**config.mk**
```make
export PLATFORM = ihp-sg13g2
export DESIGN_NAME = fpu_mult_sequencer
export DESIGN_NICKNAME = d
export VERILOG_FILES = /design/src/rtl/fpu_mult_sequencer.sv
export SDC_FILE = /design/constraint.sdc
export NUM_CORES = 1
export LEC_CHECK = 0
export BUFFER_PORTS_ARGS = -buffer_cell sg13g2_buf_2
export CAP_MARGIN = 25
export CORE_MARGIN = 17
export CORE_UTILIZATION = 45
export DETAILED_ROUTE_END_ITERATION = 8
export PLACE_DENSITY = 0.64
export SETUP_SLACK_MARGIN = 0.5
export SYNTH_ARGS = -nofsm -noshare
export SYNTH_HDL_FRONTEND = slang
export SYNTH_SLANG_ARGS = --single-unit
```
**constraint.sdc**
```tcl
create_clock -name clk -period 3.8 [get_ports clk]
set_input_delay 0.57 -clock clk [delete_from_list [all_inputs] [get_ports clk]]
set_output_delay 0.57 -clock clk [all_outputs]
set_load 0.02 [all_outputs]
```
**src/rtl/fpu_mult_sequencer.sv**
```systemverilog
// fpu_mult_sequencer
//   Multi-cycle binary32 multiplier controller. Accepts an operand pair over a
//   valid/ready handshake, screens special operands, runs a bit-serial 24x24
//   shift-add mantissa multiply, then normalizes, rounds (nearest-even) and
//   returns the packed product with overflow/underflow/invalid status.
//
// Ports
//   clk, rst_n          clock (rising edge), asynchronous active-low reset
//   in_valid, in_ready  operand handshake; in_ready high only in IDLE
//   a, b                binary32 operands
//   out_valid,out_ready result handshake; result/flags held while stalled
//   result              packed binary32 product
//   overflow            result saturated to signed infinity
//   underflow           result flushed to signed zero
//   invalid             NaN operand or inf*0; result is canonical qNaN
//   busy                high in every state except IDLE
module fpu_mult_sequencer #(
  parameter int EXP_BIAS   = 127,
  parameter int MUL_CYCLES = 24
) (
  input  logic        clk,
  input  logic        rst_n,
  input  logic        in_valid,
  output logic        in_ready,
  input  logic [31:0] a,
  input  logic [31:0] b,
  output logic        out_valid,
  input  logic        out_ready,
  output logic [31:0] result,
  output logic        overflow,
  output logic        underflow,
  output logic        invalid,
  output logic        busy
);

  localparam int CW = $clog2(MUL_CYCLES);

  typedef enum logic [2:0] {IDLE, CHECK, MUL, NORM, ROUND, DONE} state_t;

  state_t              state, state_nxt;
  logic [31:0]         op_a, op_a_nxt;
  logic [31:0]         op_b, op_b_nxt;
  logic                sign, sign_nxt;
  logic [23:0]         mcand, mcand_nxt;
  logic [23:0]         mplier, mplier_nxt;
  logic [47:0]         acc, acc_nxt;
  logic [CW-1:0]       cnt, cnt_nxt;
  logic signed [9:0]   exp_sum, exp_sum_nxt;
  logic [23:0]         mant, mant_nxt;
  logic                guard, guard_nxt;
  logic                sticky, sticky_nxt;
  logic [31:0]         result_nxt;
  logic                overflow_nxt, underflow_nxt, invalid_nxt;

  // Operand unpack; exponent 0 is treated as zero (denormals flushed).
  logic [7:0]  ea, eb;
  logic [22:0] fa, fb;
  logic        a_nan, b_nan, a_inf, b_inf, a_zero, b_zero;

  assign ea     = op_a[30:23];
  assign eb     = op_b[30:23];
  assign fa     = op_a[22:0];
  assign fb     = op_b[22:0];
  assign a_nan  = (ea == 8'hFF) && (fa != 23'd0);
  assign b_nan  = (eb == 8'hFF) && (fb != 23'd0);
  assign a_inf  = (ea == 8'hFF) && (fa == 23'd0);
  assign b_inf  = (eb == 8'hFF) && (fb == 23'd0);
  assign a_zero = (ea == 8'h00);
  assign b_zero = (eb == 8'h00);

  // One shift-add step: conditional add into the upper half, carry kept as
  // the new MSB, whole accumulator shifted right by one.
  logic [24:0] step_sum;
  assign step_sum = {1'b0, acc[47:24]} + (mplier[0] ? {1'b0, mcand} : 25'd0);

  // Rounding: a carry out of the 24-bit mantissa means it was all ones, so
  // the rounded value is exactly 1.0 at the next exponent.
  logic              round_up;
  logic [24:0]       mant_rnd;
  logic signed [9:0] exp_rnd;
  logic [23:0]       mant_fin;

  assign round_up = guard & (sticky | mant[0]);
  assign mant_rnd = {1'b0, mant} + {24'd0, round_up};
  assign exp_rnd  = mant_rnd[24] ? exp_sum + 10'sd1 : exp_sum;
  assign mant_fin = mant_rnd[24] ? 24'h800000 : mant_rnd[23:0];

  assign in_ready  = (state == IDLE);
  assign busy      = (state != IDLE);
  assign out_valid = (state == DONE);

  always_comb begin
    state_nxt     = state;
    op_a_nxt      = op_a;
    op_b_nxt      = op_b;
    sign_nxt      = sign;
    mcand_nxt     = mcand;
    mplier_nxt    = mplier;
    acc_nxt       = acc;
    cnt_nxt       = cnt;
    exp_sum_nxt   = exp_sum;
    mant_nxt      = mant;
    guard_nxt     = guard;
    sticky_nxt    = sticky;
    result_nxt    = result;
    overflow_nxt  = overflow;
    underflow_nxt = underflow;
    invalid_nxt   = invalid;
    case (state)
      IDLE: begin
        if (in_valid) begin
          op_a_nxt  = a;
          op_b_nxt  = b;
          state_nxt = CHECK;
        end
      end
      CHECK: begin
        sign_nxt      = op_a[31] ^ op_b[31];
        overflow_nxt  = 1'b0;
        underflow_nxt = 1'b0;
        invalid_nxt   = 1'b0;
        if (a_nan || b_nan || (a_inf && b_zero) || (b_inf && a_zero)) begin
          result_nxt  = 32'h7FC00000;
          invalid_nxt = 1'b1;
          state_nxt   = DONE;
        end else if (a_inf || b_inf) begin
          result_nxt = {op_a[31] ^ op_b[31], 31'h7F800000};
          state_nxt  = DONE;
        end else if (a_zero || b_zero) begin
          result_nxt = {op_a[31] ^ op_b[31], 31'd0};
          state_nxt  = DONE;
        end else begin
          mcand_nxt   = {1'b1, fa};
          mplier_nxt  = {1'b1, fb};
          // Modulo-1024 sum reads correctly as 10-bit signed: range is
          // -125..381, so no wrap.
          exp_sum_nxt = $signed(10'(ea) + 10'(eb) - 10'(EXP_BIAS));
          acc_nxt     = 48'd0;
          cnt_nxt     = '0;
          state_nxt   = MUL;
        end
      end
      MUL: begin
        acc_nxt    = {step_sum, acc[23:1]};
        mplier_nxt = {1'b0, mplier[23:1]};
        cnt_nxt    = cnt + CW'(1);
        if (cnt == CW'(MUL_CYCLES - 1)) state_nxt = NORM;
      end
      NORM: begin
        if (acc[47]) begin
          mant_nxt    = acc[47:24];
          guard_nxt   = acc[23];
          sticky_nxt  = |acc[22:0];
          exp_sum_nxt = exp_sum + 10'sd1;
        end else begin
          mant_nxt   = acc[46:23];
          guard_nxt  = acc[22];
          sticky_nxt = |acc[21:0];
        end
        state_nxt = ROUND;
      end
      ROUND: begin
        overflow_nxt  = 1'b0;
        underflow_nxt = 1'b0;
        invalid_nxt   = 1'b0;
        if (exp_rnd >= 10'sd255) begin
          result_nxt   = {sign, 31'h7F800000};
          overflow_nxt = 1'b1;
        end else if (exp_rnd <= 10'sd0) begin
          result_nxt    = {sign, 31'd0};
          underflow_nxt = 1'b1;
        end else begin
          result_nxt = {sign, exp_rnd[7:0], mant_fin[22:0]};
        end
        state_nxt = DONE;
      end
      DONE: begin
        if (out_ready) begin
          overflow_nxt  = 1'b0;
          underflow_nxt = 1'b0;
          invalid_nxt   = 1'b0;
          state_nxt     = IDLE;
        end
      end
      default: state_nxt = IDLE;
    endcase
  end

  always_ff @(posedge clk or negedge rst_n) begin
    if (!rst_n) begin
      state     <= IDLE;
      op_a      <= '0;
      op_b      <= '0;
      sign      <= 1'b0;
      mcand     <= '0;
      mplier    <= '0;
      acc       <= '0;
      cnt       <= '0;
      exp_sum   <= '0;
      mant      <= '0;
      guard     <= 1'b0;
      sticky    <= 1'b0;
      result    <= '0;
      overflow  <= 1'b0;
      underflow <= 1'b0;
      invalid   <= 1'b0;
    end else begin
      state     <= state_nxt;
      op_a      <= op_a_nxt;
      op_b      <= op_b_nxt;
      sign      <= sign_nxt;
      mcand     <= mcand_nxt;
      mplier    <= mplier_nxt;
      acc       <= acc_nxt;
      cnt       <= cnt_nxt;
      exp_sum   <= exp_sum_nxt;
      mant      <= mant_nxt;
      guard     <= guard_nxt;
      sticky    <= sticky_nxt;
      result    <= result_nxt;
      overflow  <= overflow_nxt;
      underflow <= underflow_nxt;
      invalid   <= invalid_nxt;
    end
  end

endmodule

```
* Yosys cells after proc, flatten, opt, wreduce, memory -nomap -nowiden
Cells that the tools add are included.
** Storage, ports and cells
- Register bits after elaboration :: 240
- Logic and storage cells :: 122
- Bits of input ports :: 68
** Operators by class
- Order comparisons :: 2
- Bitwise operators :: 6
- Reductions and logical operators :: 32
- Equal/unequal tests :: 16
- Add/subtract/negate cells :: 6
- Mux-type cells :: 44
** Operators by type and width (count)
- $mux W48 :: 3
- $mux W24 :: 5
- $mux W32 :: 3
- $pmux W48 S2 :: 1
- $pmux W32 S2 :: 1
- $mux W31 :: 2
- $mux W10 :: 5
- $pmux W24 S2 :: 1
- $logic_not A23 Y1 :: 2
- $reduce_bool A23 Y1 :: 2
- $add A24 B1 Y25 :: 1
- $add A24 B24 Y25 :: 1
- $mux W23 :: 1
- $reduce_or A23 Y1 :: 1
- $reduce_or A22 Y1 :: 1
- $pmux W10 S2 :: 1
- $mux W3 :: 6
- $pmux W3 S6 :: 1
- $eq A8 B8 Y1 const B :: 2
- $logic_not A8 Y1 :: 2
- $mux W5 :: 3
- $ne A2 B2 Y1 const B :: 6
- $add A10 B2 Y10 const B :: 1
- $ge A10 B9 Y1 const B :: 1
- other kinds (26) :: 53

* Depth between registers and ports, before layout
Gate-level depths: netlist of run 1.
- Word-level depth :: 8
- Depth in mapped cells :: 16
- Depth with buffers taken out :: 11

* Least setup slack after synthesis of run 1
No wires, ideal clock.
- Kind :: flip-flop to flip-flop
- Start :: register mant[0]
- End :: register result[20]
- Stages on the path, launching flop included :: 16
- Data arrival time :: 2096 ps
- Required time :: 3673 ps
- Slack :: 1577 ps
- Path through :: dfrbpq_1 > buf_8 > and4_1 > buf_4 > and4_2 > and4_2 > nand4_1 > buf_4 > nor4_2 > nand2_1 > mux2_2 > a221oi_1 > or3_2 > buf_8 > buf_16 > o21ai_1
** Between the ends
- Word-level cells in the longest chain between the ends :: 8
- Elaborated cells on any way between the ends :: 10
- Classes of those cells :: add/sub (1); order compare (2); mux (5); bitwise (2)
** Ends and longest elaborated chain
- from (decl) :: RTL line 49 : logic [23:0] mant, mant_nxt;
- from (signal assigned) :: RTL line 217 : mant <= mant_nxt;
- $or A1 B1 Y1 :: RTL line 83 : assign round_up = guard & (sticky | mant[0]);
- $and A1 B1 Y1 :: RTL line 83
- $add A24 B1 Y25 * :: RTL line 84 : assign mant_rnd = {1'b0, mant} + {24'd0, round_up};
- $mux W10 :: RTL line 85 : assign exp_rnd = mant_rnd[24] ? exp_sum + 10'sd1 : exp_sum;
- $le A10 B1 Y1 :: RTL line 169 : end else if (exp_rnd <= 10'sd0) begin
- $mux W31 :: RTL line 169
- $mux W31 * :: RTL line 166 : if (exp_rnd >= 10'sd255) begin
- $pmux W32 S2 * :: RTL line 109 : case (state)
- to (signal assigned) :: RTL line 220 : result <= result_nxt;
- to (decl) :: RTL line 29 : output logic [31:0] result,
Mark *: on every way between the ends. The rest lies on a longest branch, timed or not.
A chain may end at the register's enable or synchronous reset.

* Worst setup path after layout of run 1
Ends and elaborated chain as after synthesis.

==> impl_metrics.toml, run 1 <==
[floorplanning]
core_area_mm2 = 0.05204
tap-cell-count = 0
die_width_um = 264.2
die_area_mm2 = 0.06978
fp.dieH_um = 264.2
num_io_pins = 106
initial_core_util_pct = 45.81
num_rows = 60

[worst_setup_path]
arrival_ps = 3140
cp_max_fo = 8
setup.worst_path.end_class = "register"
timing_worst_setup_path_type = "register to register"
worst_r2r_path_depth = 13
cpPeakStageDelay_ps = 400
start_kind = "register"
worstPathCellList = "and4_1 -> and4_2 -> and4_2 -> nand4_1 -> nor4_2 -> buf_1 -> nand2_1 -> mux2_2 -> a221oi_1 -> or3_2 -> buf_1 -> buf_1 -> o21ai_1"
worstPathRequired_ps = 3960
slowest_stage = "nor4_2"
crit_path_frequent_cell = "buf_1"

[clocking]
cts_sinks = 240
cts.clk_slew.worst_paths_ps = 30
cts_buffers = 39
cts_tree = "done"
clock_tree.root_cell = "buf_8"
clk_latency_ps = 300
postCtsSetupBuffers = 0
cts_hold_buf = 0
cts_resized = 0
cts_buffer_depth = 3
ctsHtreeMaxLevel = 3

[grt]
grt_pass1_vias = 10560
grt_max_degree = 9
gr-total-overflow = 0
antenna_found_initial = 0
grt_use_total_pct = 7.883
grt_pass1_wl_um = 66930

[sta]
finalSetupTns_ps = 0
worst_pin_slew_ps = 432.2
fin_crit_sh_pct = 78.28
finClkSkew_ps = 10.96
fmaxAchievable_mhz = 336.2
final.min_clock_period_ps = 2975
finalWorstSetupSlack_ps = 825.3
hold_viol = 0
drv_slew = 0
drv_fanout = 0
rsz0062_at_grt = "false"
setup_violations = 0
relSlewSlack_pct = 82.76

[cells_and_area]
drive_above_1_share_pct = 9.669
utilization_pct = 50.41
area_growth_pct = 10.05
nets = 1671
instances_no_fill = 1603
diodes = 0
design_area_mm2 = 0.02623

[logic_synthesis]
synth_most_common_cell = "dfrbpq_1"
synth_top_area_share_pct = 49.33
synthTopCellsByArea = "dfrbpq_1 49%, o21ai_1 7.2%, mux2_1 7.1%"
synth_top_area_cell = "dfrbpq_1"
synthDistinctLibCells = 39
ys.warnings.count = 1
syn_avg_cell_area_um2 = 16.40
synth_seq_cells = 240
seq_area_frac_synth_pct = 49.33
synth_common_cells = "240 x dfrbpq_1, 190 x o21ai_1, 173 x nand2_1"
ys.flop_type = "dfrbpq_1"
synth_nets = 1521
synthCells = 1453
synth.cell_area_mm2 = 0.02384

[power]
power_frac_comb_pct = 27.3
clkPwrFrac_pct = 20.6
swShare_pct = 27.98
power_leakage_nw = 1763
ir_worst_vdd_mv = 5.278
p_per_area_mw_per_mm2 = 395.4
p_sw_mw = 2.901
p_int_mw = 7.468
p_seq_share_pct = 52.1

[place]
dpl_cell_area_mm2 = 0.02457
dp.cells = 1562
hpwl_um = 32690
preCtsSetupSlack_ps = 820.2
io_buffers = 105
place.gp.congestion = 0.4903

[min_path]
hold_depth = 2
hold_path.class = "register to register"

[drt]
drcViolationCount = 0
dr.first_iter.drc_count = 441
wl_per_cell_um = 26.09
firstDrtPassIters = 4
vias = 10180
wl_um = 41830
ant_nets = 0
via_per_inst = 6.348

[run_status]
status = "finished, final reports clean"

[job]
drv_cap = 0
==> path summary, 6_finish.rpt <==
kind	slack (ps)	from	endpoint
worst max-delay path	830	mant[0]$_DFFE_PN0P_	result[20]$_DFFE_PN0P_
worst min-delay path	280	result[13]$_DFFE_PN0P_	result[13]$_DFFE_PN0P_
worst max register to register	830	mant[0]$_DFFE_PN0P_	result[20]$_DFFE_PN0P_
worst min register to register	280	result[13]$_DFFE_PN0P_	result[13]$_DFFE_PN0P_
max in group asynchronous	2220	rst_n	mant[1]$_DFFE_PN0P_
min in group asynchronous	680	rst_n	mcand[22]$_DFFE_PN0P_
==> through the flow <==
stage	hold slack (ps)	total power, mW
3_5_place_dp	275.3	8.273
6_report	278.3	10.37
4_1_cts	282.4	10.42
5_1_grt	299.3	10.95
3_3_place_gp	273.8	8.217
2_1_floorplan	263.3	7.548
==> power by group through the flow <==
stage               Sequential (mW)  Clock (mW)  Combinational [mW]
floorplan                      5.12           0                2.43
global placement               5.43           0                2.79
detailed placement             5.44           0                2.83
CTS                            5.42        2.16                2.84
global route                   5.53        2.25                3.17
finish                         5.40        2.14                2.83
==> worst max-delay path: cells and delay by family, from the launching register on <==
kind | cells | cell delay [ps]
buffers and inverters | 3 | 610
AO/OA/AOI/OAI | 2 | 220
flip-flops | 1 | 230
AND/OR/NAND/NOR | 7 | 1620
multiplexers | 1 | 180
==> layer usage <==
metal   global-route usage [%]  wire (um)  up-vias
Metal2                   18.08      20980     4616
Metal4                 0.02467        485        2
Metal3                   13.79      20340      114
Metal1                       -          -     5444
Metal5                       0         14        -
==> cells in the final DEF (no fill, tap or decap), drive strengths merged <==
cell,synthesis,routed
buf,136,288
dfrbpq,240,240
o21ai,190,190
nand2,174,174
mux2,94,94
a21oi,85,85
nand3,69,69
inv,67,67
and2,64,64
nor2,63,63
xnor2,47,47
xor2,42,42
nor4,25,25
nor3,23,23
nand4,22,22
a22oi,18,18
a221oi,16,16
nand2b,14,14
a21o,12,12
or2,11,11
and3,9,9
nand3b,8,8
nor2b,7,7
and4,6,6
or3,5,5
or4,4,4
==> sequential cells by signal, summed over array words and instances (netlist names) <==
register and cells:
op_a 32, mcand 24, sign 1, guard 1, mplier 24, overflow 1, underflow 1, state 3
exp_sum 10, cnt 5, op_b 32, acc 48, sticky 1, mant 24, result 32, invalid 1
==> kinds of logic after synthesis <==
logic type | Yosys count | share of synthesized area (%)
DFF | 240 | 49.33
xor gates and xnor gates | 89 | 5.420
buffers and inverters | 205 | 6.790
and+or+nand+nor | 504 | 18.40
AOI/OAI and AO/OA | 321 | 12.90
muxes | 94 | 7.163
==> area by class of cell <==
class | instances | area (um^2)
inverter | 67 | 366.5
multi-input combinational | 1008 | 10460
fill | 2952 | 25810
timing repair buffer | 247 | 1983
sequential | 240 | 11760
clock buffer | 41 | 1664
Note: power is estimated with default switching activity, not from simulation.
==> run 2: changes to the inputs <==
==> constraint.sdc (replaced) <==
create_clock -name clk -period 3 [get_ports clk]
set_input_delay 0.45 -clock clk [delete_from_list [all_inputs] [get_ports clk]]
set_output_delay 0.45 -clock clk [all_outputs]
set_load 0.02 [all_outputs]
==> run 2 against run 1 <==
  * Critical endpoint is now result[2]$_DFFE_PN0P_
  * Critical path depth stayed put
  * Non-clock buffer count is 6 higher
  * Routed wire length fell by 1.2%
  * Die area is the same
  * Design area grew 0.25%
==> impl_metrics.toml, run 2 (synthesized netlist as in run 1, its figures left out) <==
[run_status]
status = "finished, final reports clean"

[place]
preCtsSetupSlack_ps = 454.3
hpwl_um = 32610
io_buffers = 105
dp.cells = 1565
place.gp.congestion = 0.4954

[worst_setup_path]
worstPathCellList = "and4_1 -> and4_2 -> and4_2 -> nand4_1 -> nor4_2 -> buf_2 -> buf_1 -> nand2_1 -> nand2_1 -> a221oi_1 -> or3_2 -> buf_1 -> o21ai_1"
worstPathRequired_ps = 3160
cp_max_fo = 7
timing_worst_setup_path_type = "register to register"
start_kind = "register"
slowest_stage = "or3_2"
cpPeakStageDelay_ps = 250
setup.worst_path.end_class = "register"
arrival_ps = 2470

[floorplanning]
fp.dieH_um = 264.2
tap-cell-count = 0
num_rows = 60
die_width_um = 264.2
initial_core_util_pct = 45.81
core_area_mm2 = 0.05204
num_io_pins = 106
die_area_mm2 = 0.06978

[drt]
wl_metal3_um = 19980
metal2Wirelength_um = 20880
firstDrtPassIters = 4
wl_metal4_um = 459
drcViolationCount = 0
wl_per_cell_um = 25.68
vias = 10060
wl_um = 41320
dr.first_iter.drc_count = 452
via_per_inst = 6.252
ant_nets = 0

[sta]
setup_violations = 0
hold_viol = 0
fmaxAchievable_mhz = 431.5
finalSetupTns_ps = 0
finClkSkew_ps = 9.001
final.min_clock_period_ps = 2317
fin_crit_sh_pct = 77.25
drv_slew = 0
relSlewSlack_pct = 83.79
finalWorstSetupSlack_ps = 682.6
worst_pin_slew_ps = 406.3
drv_fanout = 0
rsz0062_at_grt = "false"

[cells_and_area]
area_growth_pct = 10.32
regMostFlops = "acc"
diodes = 0
instances_no_fill = 1609
final_cell_mix = "240 x dfrbpq_1, 190 x o21ai_1, 173 x nand2_1, 139 x buf_1, 113 x buf_2"
nets = 1677
mostFrequentLayoutCell = "dfrbpq_1"
drive_above_1_share_pct = 10.19
largest_register_ffs = 48

[grt]
grt_use_total_pct = 7.790
grt_max_degree = 9
metal3_usage_pct = 13.55
antenna_found_initial = 0
busiest_layer = "Metal2"
grt_pass1_vias = 10460
grt_use_metal4_pct = 0
gr-total-overflow = 0
grt_pass1_wl_um = 66250
grt_use_metal2_pct = 18.00

[power]
power_leakage_nw = 1754
p_seq_share_pct = 52.2
swShare_pct = 27.82
clkPwrFrac_pct = 20.4
p_per_area_mw_per_mm2 = 498.8
ir_worst_vdd_mv = 8.988
p_int_mw = 9.466
p_sw_mw = 3.648
power_frac_comb_pct = 27.4

[clocking]
clock_tree.root_cell = "buf_8"
cts_buffer_depth = 3
clk_latency_ps = 290
cts.clk_slew.worst_paths_ps = 30
cts_sinks = 240
ctsHtreeMaxLevel = 3
cts_buffers = 39
cts_tree = "done"
cts_hold_buf = 0

[job]
drv_cap = 0

[min_path]
hold_path.class = "register to register"
## run 2: changes by cell type in the layout (fill, tap and decap cells not counted), sizes merged
cell  previous run  this run
buf            288       294
## run 2: path summary, 6_finish.rpt
| check | slack (ps) | startpoint | cells past startpoint | endpoint |
|---|---|---|---|---|
| hold / removal | 280 | mplier[8]$_DFFE_PN0P_ | 2 | mplier[7]$_DFFE_PN0P_ |
| max in group asynchronous | 1720 | rst_n | 5 | mplier[18]$_DFFE_PN0P_ |
| min in group asynchronous | 410 | rst_n | 1 | op_a[20]$_DFFE_PN0P_ |
| setup / recovery | 680 | mant[1]$_DFFE_PN0P_ | 13 | result[2]$_DFFE_PN0P_ |
| hold reg to reg | 280 | mplier[8]$_DFFE_PN0P_ | 2 | mplier[7]$_DFFE_PN0P_ |
| setup reg to reg | 680 | mant[1]$_DFFE_PN0P_ | 13 | result[2]$_DFFE_PN0P_ |
## run 2: repair_timing
action                                  CTS  global route
gates resized for setup                   0             1
hold endpoints to repair                  0             0
pin swaps                                 1             1
endpoints found under the setup margin   14            16
setup buffers                             2             1
## run 2: power groups by stage
stage	logic, mW	registers (mW)	clock network [mW]
2_1_floorplan	3.08	6.49	0
3_3_place_gp	3.53	6.88	0
3_5_place_dp	3.59	6.90	0
4_1_cts	3.60	6.87	2.71
5_1_grt	4.00	7.01	2.83
6_report	3.59	6.84	2.68
## run 2: final cells by class
class                           instances  area (um^2)
Inverter                               67        366.5
Timing Repair Buffer                  253         2048
Sequential cell                       240        11760
Multi-Input combinational cell       1008        10460
Clock buffer                           41         1664
Fill cell                            2982        25740
## run 2: worst max-delay path: cells and delay by family, from the launching register on
family / cells / cell delay [ps]
and+or+nand+nor: 8 / 1340
DFF: 1 / 210
AOI/OAI and AO/OA: 2 / 190
buffers and inverters: 3 / 430
## run 2: per-stage QoR
step	hold WS [ps]	utilization, %	power [mW]	instance area (um^2)
finish	278.4	50.53	13.12	26300
global route	292.5	50.53	13.84	26300
CTS	279.2	50.52	13.18	26290
detailed placement	270.7	47.29	10.49	24610
global placement	270.0	47.29	10.41	24610
floorplan	263.3	-	9.561	23840
## run 2: layer usage
layer   vias up  part of all wire (%)
Metal4        0                   1.1
Metal5        -                     0
Metal1     5469                     -
Metal2     4483                    51
Metal3      108                    48
